### src/rtl/regfile_sb_if.sv
// Decode/write-back bus of the scoreboarded register file.
// master = decode and write-back stages, slave = register file.
interface regfile_sb_if #(
    parameter int unsigned XLEN = 32,
    parameter int unsigned AW   = 5
);
    logic [AW-1:0]   rs1_addr;
    logic [AW-1:0]   rs2_addr;
    logic [XLEN-1:0] rs1_data;
    logic [XLEN-1:0] rs2_data;
    logic            rs1_busy;
    logic            rs2_busy;
    logic            wr_en;
    logic [AW-1:0]   wr_addr;
    logic [XLEN-1:0] wr_data;
    logic            rsv_en;
    logic [AW-1:0]   rsv_addr;
    logic            rsv_ok;
    logic [AW:0]     busy_cnt;

    modport master (
        output rs1_addr, rs2_addr, wr_en, wr_addr, wr_data, rsv_en, rsv_addr,
        input  rs1_data, rs2_data, rs1_busy, rs2_busy, rsv_ok, busy_cnt
    );

    modport slave (
        input  rs1_addr, rs2_addr, wr_en, wr_addr, wr_data, rsv_en, rsv_addr,
        output rs1_data, rs2_data, rs1_busy, rs2_busy, rsv_ok, busy_cnt
    );
endinterface

### src/rtl/regfile_sb.sv
// Integer register file with two combinational read ports, one write port and a
// per-register busy scoreboard for RAW hazard detection.
module regfile_sb #(
    parameter int unsigned XLEN       = 32,
    parameter int unsigned NREGS      = 32,
    parameter int unsigned AW         = 5,
    parameter bit          INIT_INDEX = 1'b1,
    parameter bit          BYPASS     = 1'b1
) (
    input logic         clk,
    input logic         rst_n,
    regfile_sb_if.slave bus
);

    logic [XLEN-1:0]  regs_q [NREGS];
    logic [NREGS-1:0] busy_q, busy_d;
    logic [AW:0]      cnt_q, cnt_d;
    logic             wr_ok;
    logic             rsv_hit_wr;
    logic             rsv_ok;
    logic             cnt_inc, cnt_dec;

    logic [AW-1:0]    rd_addr [2];
    logic [XLEN-1:0]  rd_data [2];
    logic             rd_busy [2];

    // Address 0 and addresses beyond NREGS are treated as non-existent.
    function automatic logic addr_ok(input logic [AW-1:0] a);
        return (a != '0) && (32'(a) < NREGS);
    endfunction

    always_comb begin
        wr_ok      = bus.wr_en && addr_ok(bus.wr_addr);
        rsv_hit_wr = wr_ok && (bus.wr_addr == bus.rsv_addr);
        rsv_ok     = bus.rsv_en && addr_ok(bus.rsv_addr) &&
                     (!busy_q[bus.rsv_addr] || rsv_hit_wr);

        // Clear before set so a same-cycle reserve leaves the register busy.
        busy_d = busy_q;
        if (wr_ok) busy_d[bus.wr_addr] = 1'b0;
        if (rsv_ok) busy_d[bus.rsv_addr] = 1'b1;

        cnt_inc = rsv_ok && !busy_q[bus.rsv_addr];
        cnt_dec = wr_ok && busy_q[bus.wr_addr] && !(rsv_ok && rsv_hit_wr);
        cnt_d   = cnt_q + (AW+1)'(cnt_inc) - (AW+1)'(cnt_dec);
    end

    always_comb begin
        rd_addr[0] = bus.rs1_addr;
        rd_addr[1] = bus.rs2_addr;
        for (int p = 0; p < 2; p++) begin
            rd_data[p] = '0;
            rd_busy[p] = 1'b0;
            if (addr_ok(rd_addr[p])) begin
                if (BYPASS && wr_ok && (bus.wr_addr == rd_addr[p])) begin
                    rd_data[p] = bus.wr_data;
                end else begin
                    rd_data[p] = regs_q[rd_addr[p]];
                    rd_busy[p] = busy_q[rd_addr[p]];
                end
            end
        end
    end

    assign bus.rs1_data = rd_data[0];
    assign bus.rs2_data = rd_data[1];
    assign bus.rs1_busy = rd_busy[0];
    assign bus.rs2_busy = rd_busy[1];
    assign bus.rsv_ok   = rsv_ok;
    assign bus.busy_cnt = cnt_q;

    always_ff @(posedge clk) begin
        if (!rst_n) begin
            for (int i = 0; i < int'(NREGS); i++) begin
                regs_q[i] <= INIT_INDEX ? XLEN'(i) : '0;
            end
            busy_q <= '0;
            cnt_q  <= '0;
        end else begin
            if (wr_ok) regs_q[bus.wr_addr] <= bus.wr_data;
            busy_q <= busy_d;
            cnt_q  <= cnt_d;
        end
    end

endmodule

### src/flat_wrapper.sv
// flat-port wrapper written by rule: the top's interface ports become plain ports
module regfile_sb_flat 
#(
    parameter int unsigned XLEN       = 32,
    parameter int unsigned NREGS      = 32,
    parameter int unsigned AW         = 5,
    parameter bit          INIT_INDEX = 1'b1,
    parameter bit          BYPASS     = 1'b1
)
  (clk, rst_n, bus_rs1_addr, bus_rs2_addr, bus_wr_en, bus_wr_addr, bus_wr_data, bus_rsv_en, bus_rsv_addr, bus_rs1_data, bus_rs2_data, bus_rs1_busy, bus_rs2_busy, bus_rsv_ok, bus_busy_cnt);
  regfile_sb_if #(.XLEN(XLEN), .AW(AW)) bus_i ();
  input logic clk;
  input logic rst_n;
  input wire logic [$bits(bus_i.rs1_addr)-1:0] bus_rs1_addr;
  input wire logic [$bits(bus_i.rs2_addr)-1:0] bus_rs2_addr;
  input wire logic [$bits(bus_i.wr_en)-1:0] bus_wr_en;
  input wire logic [$bits(bus_i.wr_addr)-1:0] bus_wr_addr;
  input wire logic [$bits(bus_i.wr_data)-1:0] bus_wr_data;
  input wire logic [$bits(bus_i.rsv_en)-1:0] bus_rsv_en;
  input wire logic [$bits(bus_i.rsv_addr)-1:0] bus_rsv_addr;
  output wire logic [$bits(bus_i.rs1_data)-1:0] bus_rs1_data;
  output wire logic [$bits(bus_i.rs2_data)-1:0] bus_rs2_data;
  output wire logic [$bits(bus_i.rs1_busy)-1:0] bus_rs1_busy;
  output wire logic [$bits(bus_i.rs2_busy)-1:0] bus_rs2_busy;
  output wire logic [$bits(bus_i.rsv_ok)-1:0] bus_rsv_ok;
  output wire logic [$bits(bus_i.busy_cnt)-1:0] bus_busy_cnt;
  assign bus_i.rs1_addr = bus_rs1_addr;
  assign bus_i.rs2_addr = bus_rs2_addr;
  assign bus_i.wr_en = bus_wr_en;
  assign bus_i.wr_addr = bus_wr_addr;
  assign bus_i.wr_data = bus_wr_data;
  assign bus_i.rsv_en = bus_rsv_en;
  assign bus_i.rsv_addr = bus_rsv_addr;
  assign bus_rs1_data = bus_i.rs1_data;
  assign bus_rs2_data = bus_i.rs2_data;
  assign bus_rs1_busy = bus_i.rs1_busy;
  assign bus_rs2_busy = bus_i.rs2_busy;
  assign bus_rsv_ok = bus_i.rsv_ok;
  assign bus_busy_cnt = bus_i.busy_cnt;
  regfile_sb #(.XLEN(XLEN), .NREGS(NREGS), .AW(AW), .INIT_INDEX(INIT_INDEX), .BYPASS(BYPASS)) u_core (.clk(clk), .rst_n(rst_n), .bus(bus_i));
endmodule
### config.mk
export PLATFORM = ihp-sg13g2
export DESIGN_NAME = regfile_sb_flat
export DESIGN_NICKNAME = d
export VERILOG_FILES = /design/src/rtl/regfile_sb_if.sv /design/src/rtl/regfile_sb.sv /design/src/flat_wrapper.sv
export SDC_FILE = /design/constraint.sdc
export NUM_CORES = 2
export LEC_CHECK = 0
export ABC_AREA = 0
export ABC_CLOCK_PERIOD_IN_PS = 2900
export BUFFER_PORTS_ARGS = -buffer_cell sg13g2_buf_2
export CORE_AREA = 22 22 534 537
export DETAILED_ROUTE_END_ITERATION = 8
export DIE_AREA = 0 0 556 559
export PLACE_DENSITY = 0.61
export SLEW_MARGIN = 10
export SYNTH_ARGS = -nofsm -noshare
export SYNTH_HDL_FRONTEND = slang
export SYNTH_SLANG_ARGS = --single-unit
### constraint.sdc
create_clock -name clk -period 2.9 [get_ports clk]
set_input_delay 0.29 -clock clk [delete_from_list [all_inputs] [get_ports clk]]
set_output_delay 0.29 -clock clk [all_outputs]
set_load 0.01 [all_outputs]
### ihp-sg13g2_excerpts/config.mk
# Excerpt of ihp-sg13g2/config.mk
# The design's config.mk overrides what is set with ?=.
export DONT_USE_CELLS += \
sg13g2_lgcp_1 \
sg13g2_sighold \
sg13g2_slgcp_1 \
sg13g2_dfrbp_2
export MIN_ROUTING_LAYER    ?= Metal2
export MAX_ROUTING_LAYER    ?= Metal5
### ihp-sg13g2_excerpts/tech.lef
# Excerpt of ihp-sg13g2/lef/sg13g2_tech.lef
LAYER Metal2
  TYPE ROUTING ;
  DIRECTION VERTICAL ;
  PITCH 0.48 ;
  WIDTH 0.20 ;
END Metal2
LAYER Metal3
  TYPE ROUTING ;
  DIRECTION HORIZONTAL ;
  PITCH 0.42 ;
  WIDTH 0.20 ;
END Metal3
LAYER Metal4
  TYPE ROUTING ;
  DIRECTION VERTICAL ;
  PITCH 0.48 ;
  WIDTH 0.20 ;
END Metal4
LAYER Metal5
  TYPE ROUTING ;
  DIRECTION HORIZONTAL ;
  PITCH 0.42 ;
  WIDTH 0.20 ;
END Metal5
# Excerpt of ihp-sg13g2/lef/sg13g2_stdcell.lef
SITE CoreSite
  CLASS CORE ;
  SIZE 0.48 BY 3.78 ;
END CoreSite
### ihp-sg13g2_excerpts/setRC.tcl
# Excerpt of ihp-sg13g2/setRC.tcl
# kohm/um and pF/um, for estimates until the routed wires are extracted.
set_layer_rc -layer Metal2 -resistance 2.53519E-03 -capacitance 1.69121E-04
set_layer_rc -layer Metal3 -resistance 1.54329E-03 -capacitance 1.82832E-04
set_layer_rc -layer Metal4 -resistance 6.31424E-04 -capacitance 1.66454E-04
set_layer_rc -layer Metal5 -resistance 6.84051E-04 -capacitance 8.57431E-05
set_wire_rc -signal -resistance 2.07259E-03 -capacitance 1.73072E-04
set_wire_rc -clock -resistance 2.48603E-03 -capacitance 1.44812E-04
### ihp-sg13g2_excerpts/cells.lib
/* An excerpt, not the whole library; the values are those that the flow read. It holds, for a
   selection of cell families, the type with the most instances after synthesis. It also covers part
   of the worst setup path after synthesis. Delay tables are given for some arcs of that path, cut
   to the rows and columns near its slews and loads. Of an arc's conditions, only those that set its
   delay on the path are kept. Other cells, attributes and tables are omitted. */
/* ihp-sg13g2/lib/sg13g2_stdcell_typ_1p20V_25C.lib */
library (sg13g2_stdcell_typ_1p20V_25C) {
  delay_model : table_lookup;
  capacitive_load_unit (1,pf);
  leakage_power_unit : "1pW";
  time_unit : "1ns";
  voltage_unit : "1V";
  nom_temperature : 25;
  nom_voltage : 1.2;
  operating_conditions (sg13g2_stdcell_typ_1p20V_25C) {
    process : 1;
    temperature : 25;
    voltage : 1.2;
  }
  lu_table_template (TIMING_DELAY_7x7ds1) {
    variable_1 : input_net_transition;
    variable_2 : total_output_net_capacitance;
  }
  cell (sg13g2_a21oi_1) {
    area : 9.072;
    pin (Y) {
      direction : "output";
      function : "!((A1*A2)+B1)";
      max_capacitance : 0.3;
      timing () {
        related_pin : "B1";
        timing_sense : negative_unate;
        timing_type : combinational;
        when : "(A1 * !A2)";
        cell_fall (TIMING_DELAY_7x7ds1) {
          index_1 ("0.0966, 0.174, 0.3294");
          index_2 ("0.001, 0.0234");
          values ( \
            "0.0440485, 0.120523", \
            "0.0556424, 0.155019", \
            "0.0705636, 0.206756" \
          );
        }
      }
    }
    pin (A1) {
      direction : "input";
      capacitance : 0.00301392;
    }
    pin (A2) {
      direction : "input";
      capacitance : 0.00304949;
    }
    pin (B1) {
      direction : "input";
      capacitance : 0.00287829;
    }
  }
  cell (sg13g2_a221oi_1) {
    area : 14.5152;
    pin (Y) {
      direction : "output";
      function : "!((A1*A2)+(B1*B2)+C1)";
      max_capacitance : 0.3;
      timing () {
        related_pin : "A2";
        timing_sense : negative_unate;
        timing_type : combinational;
        when : "(A1 * B1 * !B2 * !C1)";
        cell_rise (TIMING_DELAY_7x7ds1) {
          index_1 ("0.0186, 0.0966, 0.174");
          index_2 ("0.001, 0.0234");
          values ( \
            "0.118621, 0.318279", \
            "0.148888, 0.349803", \
            "0.16945, 0.373222" \
          );
        }
      }
    }
    pin (A1) {
      direction : "input";
      capacitance : 0.00296655;
    }
    pin (A2) {
      direction : "input";
      capacitance : 0.00300247;
    }
    pin (B1) {
      direction : "input";
      capacitance : 0.00292453;
    }
    pin (B2) {
      direction : "input";
      capacitance : 0.00302059;
    }
    pin (C1) {
      direction : "input";
      capacitance : 0.0028559;
    }
  }
  cell (sg13g2_a22oi_1) {
    area : 10.8486;
    cell_leakage_power : 138.865;
    pin (Y) {
      direction : "output";
      function : "!((A1*A2)+(B1*B2))";
      max_capacitance : 0.3;
    }
    pin (A1) {
      direction : "input";
      capacitance : 0.00310361;
    }
    pin (A2) {
      direction : "input";
      capacitance : 0.00309569;
    }
    pin (B1) {
      direction : "input";
      capacitance : 0.00303787;
    }
    pin (B2) {
      direction : "input";
      capacitance : 0.00301539;
    }
  }
  cell (sg13g2_buf_2) {
    area : 9.072;
    pin (X) {
      direction : "output";
      function : "A";
      max_capacitance : 0.6;
      timing () {
        related_pin : "A";
        timing_sense : positive_unate;
        timing_type : combinational;
        cell_rise (TIMING_DELAY_7x7ds1) {
          index_1 ("0.0186, 0.0966, 0.174");
          index_2 ("0.001, 0.0468, 0.078");
          values ( \
            "0.0560683, 0.126202, 0.169967", \
            "0.0935084, 0.164723, 0.20844", \
            "0.117733, 0.190429, 0.234213" \
          );
        }
      }
    }
    pin (A) {
      direction : "input";
      capacitance : 0.00261926;
    }
  }
  cell (sg13g2_buf_4) {
    area : 14.5152;
    pin (X) {
      direction : "output";
      function : "A";
      max_capacitance : 1.2;
      timing () {
        related_pin : "A";
        timing_sense : positive_unate;
        timing_type : combinational;
        cell_rise (TIMING_DELAY_7x7ds1) {
          index_1 ("0.0186, 0.0966");
          index_2 ("0.001, 0.0936, 0.156");
          values ( \
            "0.0708627, 0.146472, 0.190494", \
            "0.112562, 0.189354, 0.233147" \
          );
        }
      }
    }
    pin (A) {
      direction : "input";
      capacitance : 0.00370215;
    }
  }
  cell (sg13g2_dfrbpq_1) {
    area : 48.9888;
    cell_leakage_power : 510.516;
    pin (Q) {
      direction : "output";
      function : "IQ";
      max_capacitance : 0.3;
    }
    pin (CLK) {
      direction : "input";
      capacitance : 0.00276968;
    }
    pin (D) {
      direction : "input";
      capacitance : 0.00141962;
    }
    pin (RESET_B) {
      direction : "input";
      capacitance : 0.00508666;
    }
    ff (IQ,IQN) {
      clear : "RESET_B'";
      clocked_on : "CLK";
      next_state : "D";
    }
  }
  cell (sg13g2_inv_1) {
    area : 5.4432;
    cell_leakage_power : 63.0032;
    pin (Y) {
      direction : "output";
      function : "!(A)";
      max_capacitance : 0.3;
    }
    pin (A) {
      direction : "input";
      capacitance : 0.00286745;
    }
  }
  cell (sg13g2_mux2_1) {
    area : 18.144;
    pin (X) {
      direction : "output";
      function : "(!S*A0)+(S*A1)";
      max_capacitance : 0.3;
      timing () {
        related_pin : "A0";
        timing_sense : positive_unate;
        timing_type : combinational;
        cell_fall (TIMING_DELAY_7x7ds1) {
          index_1 ("0.0186, 0.0966");
          index_2 ("0.001, 0.0234");
          values ( \
            "0.0971854, 0.171616", \
            "0.128783, 0.204304" \
          );
        }
      }
    }
    pin (A0) {
      direction : "input";
      capacitance : 0.00278055;
    }
    pin (A1) {
      direction : "input";
      capacitance : 0.00288461;
    }
    pin (S) {
      direction : "input";
      capacitance : 0.00505031;
    }
  }
  cell (sg13g2_mux4_1) {
    area : 38.1024;
    cell_leakage_power : 464.975;
    pin (X) {
      direction : "output";
      function : "(A0*(!S0*!S1))+(A1*(S0*!S1))+(A2*(!S0*S1))+(A3*(S0*S1))";
      max_capacitance : 0.3;
      timing () {
        related_pin : "S0";
        timing_sense : negative_unate;
        timing_type : combinational;
        when : "(A2 * !A3 * S1)";
        cell_fall (TIMING_DELAY_7x7ds1) {
          index_1 ("0.3294, 0.6408");
          index_2 ("0.001, 0.0234");
          values ( \
            "0.296848, 0.377372", \
            "0.352369, 0.433161" \
          );
        }
      }
    }
    pin (A0) {
      direction : "input";
      capacitance : 0.0027824;
    }
    pin (A1) {
      direction : "input";
      capacitance : 0.00275974;
    }
    pin (A2) {
      direction : "input";
      capacitance : 0.00278105;
    }
    pin (A3) {
      direction : "input";
      capacitance : 0.00284281;
    }
    pin (S0) {
      direction : "input";
      capacitance : 0.00824878;
    }
    pin (S1) {
      direction : "input";
      capacitance : 0.00501805;
    }
  }
}
=== Cells and area after synthesis, for the excerpt's cell types ===
{| class="wikitable"
|+ Cells by type
! library cell !! count !! area of all instances (sq um)
|-
| dfrbpq_1 || 1,029 || 50,409.5
|-
| inv_1 || 971 || 5,285.3
|-
| a22oi_1 || 917 || 9,948.2
|-
| mux4_1 || 403 || 15,355.3
|-
| buf_2 || 266 || 2,413.2
|-
| mux2_1 || 265 || 4,808.2
|-
| a221oi_1 || 216 || 3,135.3
|-
| a21oi_1 || 87 || 789.3
|-
| buf_4 || 44 || 638.7
|-
| types not in the excerpt (30) || 1,342 || 11,523.3
|-
| total || 5,540 || 104,306.0
|}

=== Slew, load and delay along the worst setup path after synthesis ===
Ideal clock, no wire load.

* Path kind: in2out
* Input arrival: 0.2900 ns

{| class="wikitable"
|+ Arcs
! library cell !! pins !! edge in and out !! slew at the input (ns) !! output load (pF) !! cell delay (ns) !! arrival at the output (ns)
|-
| buf_4 || A -> X || rise -> rise || 0.0000 || 0.0258 || 0.0811 || 0.3711
|-
| buf_2 || A -> X || rise -> rise || 0.0420 || 0.0377 || 0.1238 || 0.4949
|-
| buf_1 || A -> X || rise -> rise || 0.0867 || 0.0983 || 0.3537 || 0.8486
|-
| mux4_1 || S0 -> X || rise -> fall || 0.4060 || 0.0030 || 0.3175 || 1.1661
|-
| a221oi_1 || A2 -> Y || fall -> rise || 0.0464 || 0.0030 || 0.1468 || 1.3129
|-
| a21oi_1 || B1 -> Y || rise -> fall || 0.1101 || 0.0027 || 0.0523 || 1.3652
|-
| mux2_1 || A0 -> X || fall -> fall || 0.0561 || 0.0100 || 0.1425 || 1.5077
|}

* Arrival time: 1.5077 ns
* Required time: 2.6100 ns
* Path slack: 1.1023 ns

==> key figures <==
Detailed routing
  • Routed length on Metal3: 131 mm
  • Metal4 wire length: 24.4 mm
  • Top sig layer: Metal5
  • Via count: 49800
  • Drt wl/cell: 42.5 um
  • Vias per cell: 7.01
  • DR DRC count: 0
  • Post-Route WL: 302 mm
  • DRT iter0 DRCs: 4385
  • Drt pass-1 iters: 5
  • ANT nets after route: 0
  • WL Metal2: 145 mm

Worst setup path
  • Crit-path slowest cell: buf_1
  • Worst Path Required: 2.61 ns
  • Worst setup EP type: output pin
  • Max incr delay on CP: 0.29 ns
  • Critical path class: in -> out
  • Top cell by count, worst path: buf_1
  • Crit path cell chain: buf_2 -> buf_1 -> buf_1 -> buf_1 -> mux4_1 -> mux2_1 -> nand2_1 -> nand3_1 -> nand2_1 -> a221oi_1 -> buf_1 -> buf_2
  • Crit start category: input pin
  • Worst reg-to-reg setup slack: 0.90 ns
  • Critical path arrival: 2.39 ns
  • Max FO, Critical Path: 8

Placed design
  • RD Place Congestion: 0.515
  • Port bufs: 128
  • HPWL after DPL: 240 mm

Yosys
  • Yosys reg bits: 1029
  • Yosys warning total: 1
  • Sequential element share of the synthesized area: 48.3%
  • Synth cell types: 39
  • Avg Inst Size Synth: 18.8 um^2
  • Synth Cell Area: 104000 um^2
  • Mapped Cells: 5540
  • Top FF cell, synth: dfrbpq_1

Die
  • Cell row count: 136
  • I/O pin cnt: 129
  • Tap cells: 0
  • Die Y: 559 um
  • Die area: 311000 um^2
  • Die Wd: 556 um
  • Initial Util: 39.7%
  • Core Region: 263000 um^2

Clocking
  • Clock sinks: 1029
  • H-tree lvl count: 5
  • TritonCTS clock tree: built
  • Clock buffer depth: 4
  • Clock-pin slew on the worst setup and hold paths: 0.02 ns
  • Post-CTS Setup Inserts: 0
  • Root buffer cell: buf_16
  • Worst-skew pair later-pin latency: 0.42 ns
  • Inserted Clock Buffers: 178

Power
  • P_leak: 9440 nW
  • Net switching power: 0.00618 W
  • Clock power share: 38.4%
  • Gate power share: 7.3%
  • Internal power: 0.0293 W
  • Power Density: 289 nW/um^2
  • Worst vdd ir: 8.20 mV
  • Seq pwr share: 54.3%
  • Switching part of the total: 17.4%

GRT
  • Total congestion overflow: 0
  • Pin count of the biggest net entering global routing: 17
  • First-pass GRT wire length: 422 mm
  • Vias in the first global route: 48200
  • Tot GR Track Use: 12.2%
  • Number of antenna violations at the first check in global routing: 2

Cells and area
  • Synth-to-Final Area Change: 17.5%
  • Layout cell share with drive strength beyond 1: 8.18%
  • Final #Nets: 7157
  • Most frequent cells in the layout: dfrbpq_1 (1029), tiehi (1029), inv_1 (971)
  • Post-layout util: 46.6%

Timing
  • Max-fanout violation count: 1
  • Setup-failing EPs final: 0
  • Final setup skew: 0.00907 ns
  • Worst rel slew slack: 74.4%
  • Tcrit/Tclk final: 92.5%
  • Final critical-path required period: 2.68 ns
  • Setup TNS Final: 0 ns
  • Highest clock rate: 373 MHz
  • Worst-Margin Slew: 0.641 ns
  • Final Hold Fails: 0
  • Final Max Tran Viols: 0
  • RSZ-0062 raised after global routing: no

Hold path
  • Min-Delay Path Class: in -> reg

Flow run
  • Max_cap viols: 0

Status
  • Status: complete, but fails checks
  • Failing checks: fanout limit
## sequential cells by signal, indices dropped and copies added (netlist names)
name	count
u_core.bus.busy_cnt	6
u_core.busy_q	31
u_core.regs_q	992
## what timing repair did
item                      in CTS  in global routing
hold endpoints to repair      11                  0
gates resized for setup        0                  0
hold buffers                   3                  0
## critical path, delay by kind of cell
kind                   cells  cell delay (ns)
AOI/OAI and AO/OA          1             0.24
buffers and inverters      6             1.27
muxes                      2             0.34
and+or+nand+nor            3             0.24
## path summary, 6_finish.rpt
check | startpoint | end | depth (start not counted)
max | bus_rs2_addr[2] | bus_rs2_data[3] | 12
min | bus_wr_data[2] | u_core.regs_q[26][2] | 3
max reg2reg | u_core.busy_q[29] | u_core.busy_q[15] | 8
min reg2reg | u_core.regs_q[2][28] | u_core.regs_q[2][28] | 2
## cell families (layout without fill, tap and decap cells)
logic type / Yosys count / count (layout) / synth area share, %
buffers and inverters: 1681 / 2214 / 11.1
and+or+nand+nor: 645 / 645 / 5.03
DFF: 1029 / 1029 / 48.3
AOI/OAI and AO/OA: 1498 / 1498 / 15.9
muxes: 668 / 668 / 19.3
other: 1 / 1030 / 0.00696
xor gates and xnor gates: 18 / 18 / 0.250
## power by group through the flow
stage               logic, W  clock network (W)  registers (W)
finish               0.00258             0.0136         0.0193
floorplan            0.00170                  0         0.0194
global route         0.00274             0.0142         0.0193
CTS                  0.00253             0.0136         0.0193
detailed placement   0.00252                  0         0.0194
global placement     0.00252                  0         0.0194
## routing by layer
metal | up-vias | track usage [%]
Metal5 | - | 0.0658
Metal2 | 24000 | 29.7
Metal3 | 2604 | 19.1
Metal4 | 43 | 0.990
Metal1 | 23100 | -
## cell usage after synthesis (55+ instances only)
| cell type | n | share of area [%] |
|---|---|---|
| dfrbpq_1 | 1029 | 48 |
| inv_1 | 971 | 5.1 |
| a22oi_1 | 917 | 9.5 |
| mux4_1 | 403 | 15 |
| buf_1 | 379 | 2.6 |
| nand2_1 | 353 | 2.5 |
| buf_2 | 266 | 2.3 |
| mux2_1 | 265 | 4.6 |
| o21ai_1 | 220 | 1.9 |
| a221oi_1 | 216 | 3.0 |
| a21oi_1 | 87 | 0.76 |
| nor2_1 | 62 | 0.43 |
| nor3_1 | 58 | 0.50 |
| a21o_1 | 56 | 0.68 |
| and2_1 | 55 | 0.48 |
## final cells by class
cell class | count | area (um^2)
Fill cell | 15100 | 140000
Sequential cell | 1029 | 50400
Multi-Input combinational cell | 2829 | 42300
Timing Repair Buffer | 1062 | 9010
Clock buffer | 180 | 8140
Tie cell | 1029 | 7470
Inverter | 972 | 5290
Antenna cell | 1 | 5.44
## metrics by stage
stage	hold WS, ns	instance area (um^2)	total power [W]	worst slack [ns]	instances
global placement	0.294	114000	0.0219	0.247	6918
detailed placement	0.299	114000	0.0220	0.244	6918
floorplan	0.281	112000	0.0211	1.10	6568
finish	0.123	123000	0.0355	0.216	7102
CTS	0.0206	123000	0.0354	0.237	7101
global route	0.0452	123000	0.0362	0.0894	7101
No activity file was read; power rests on OpenSTA's default activity.
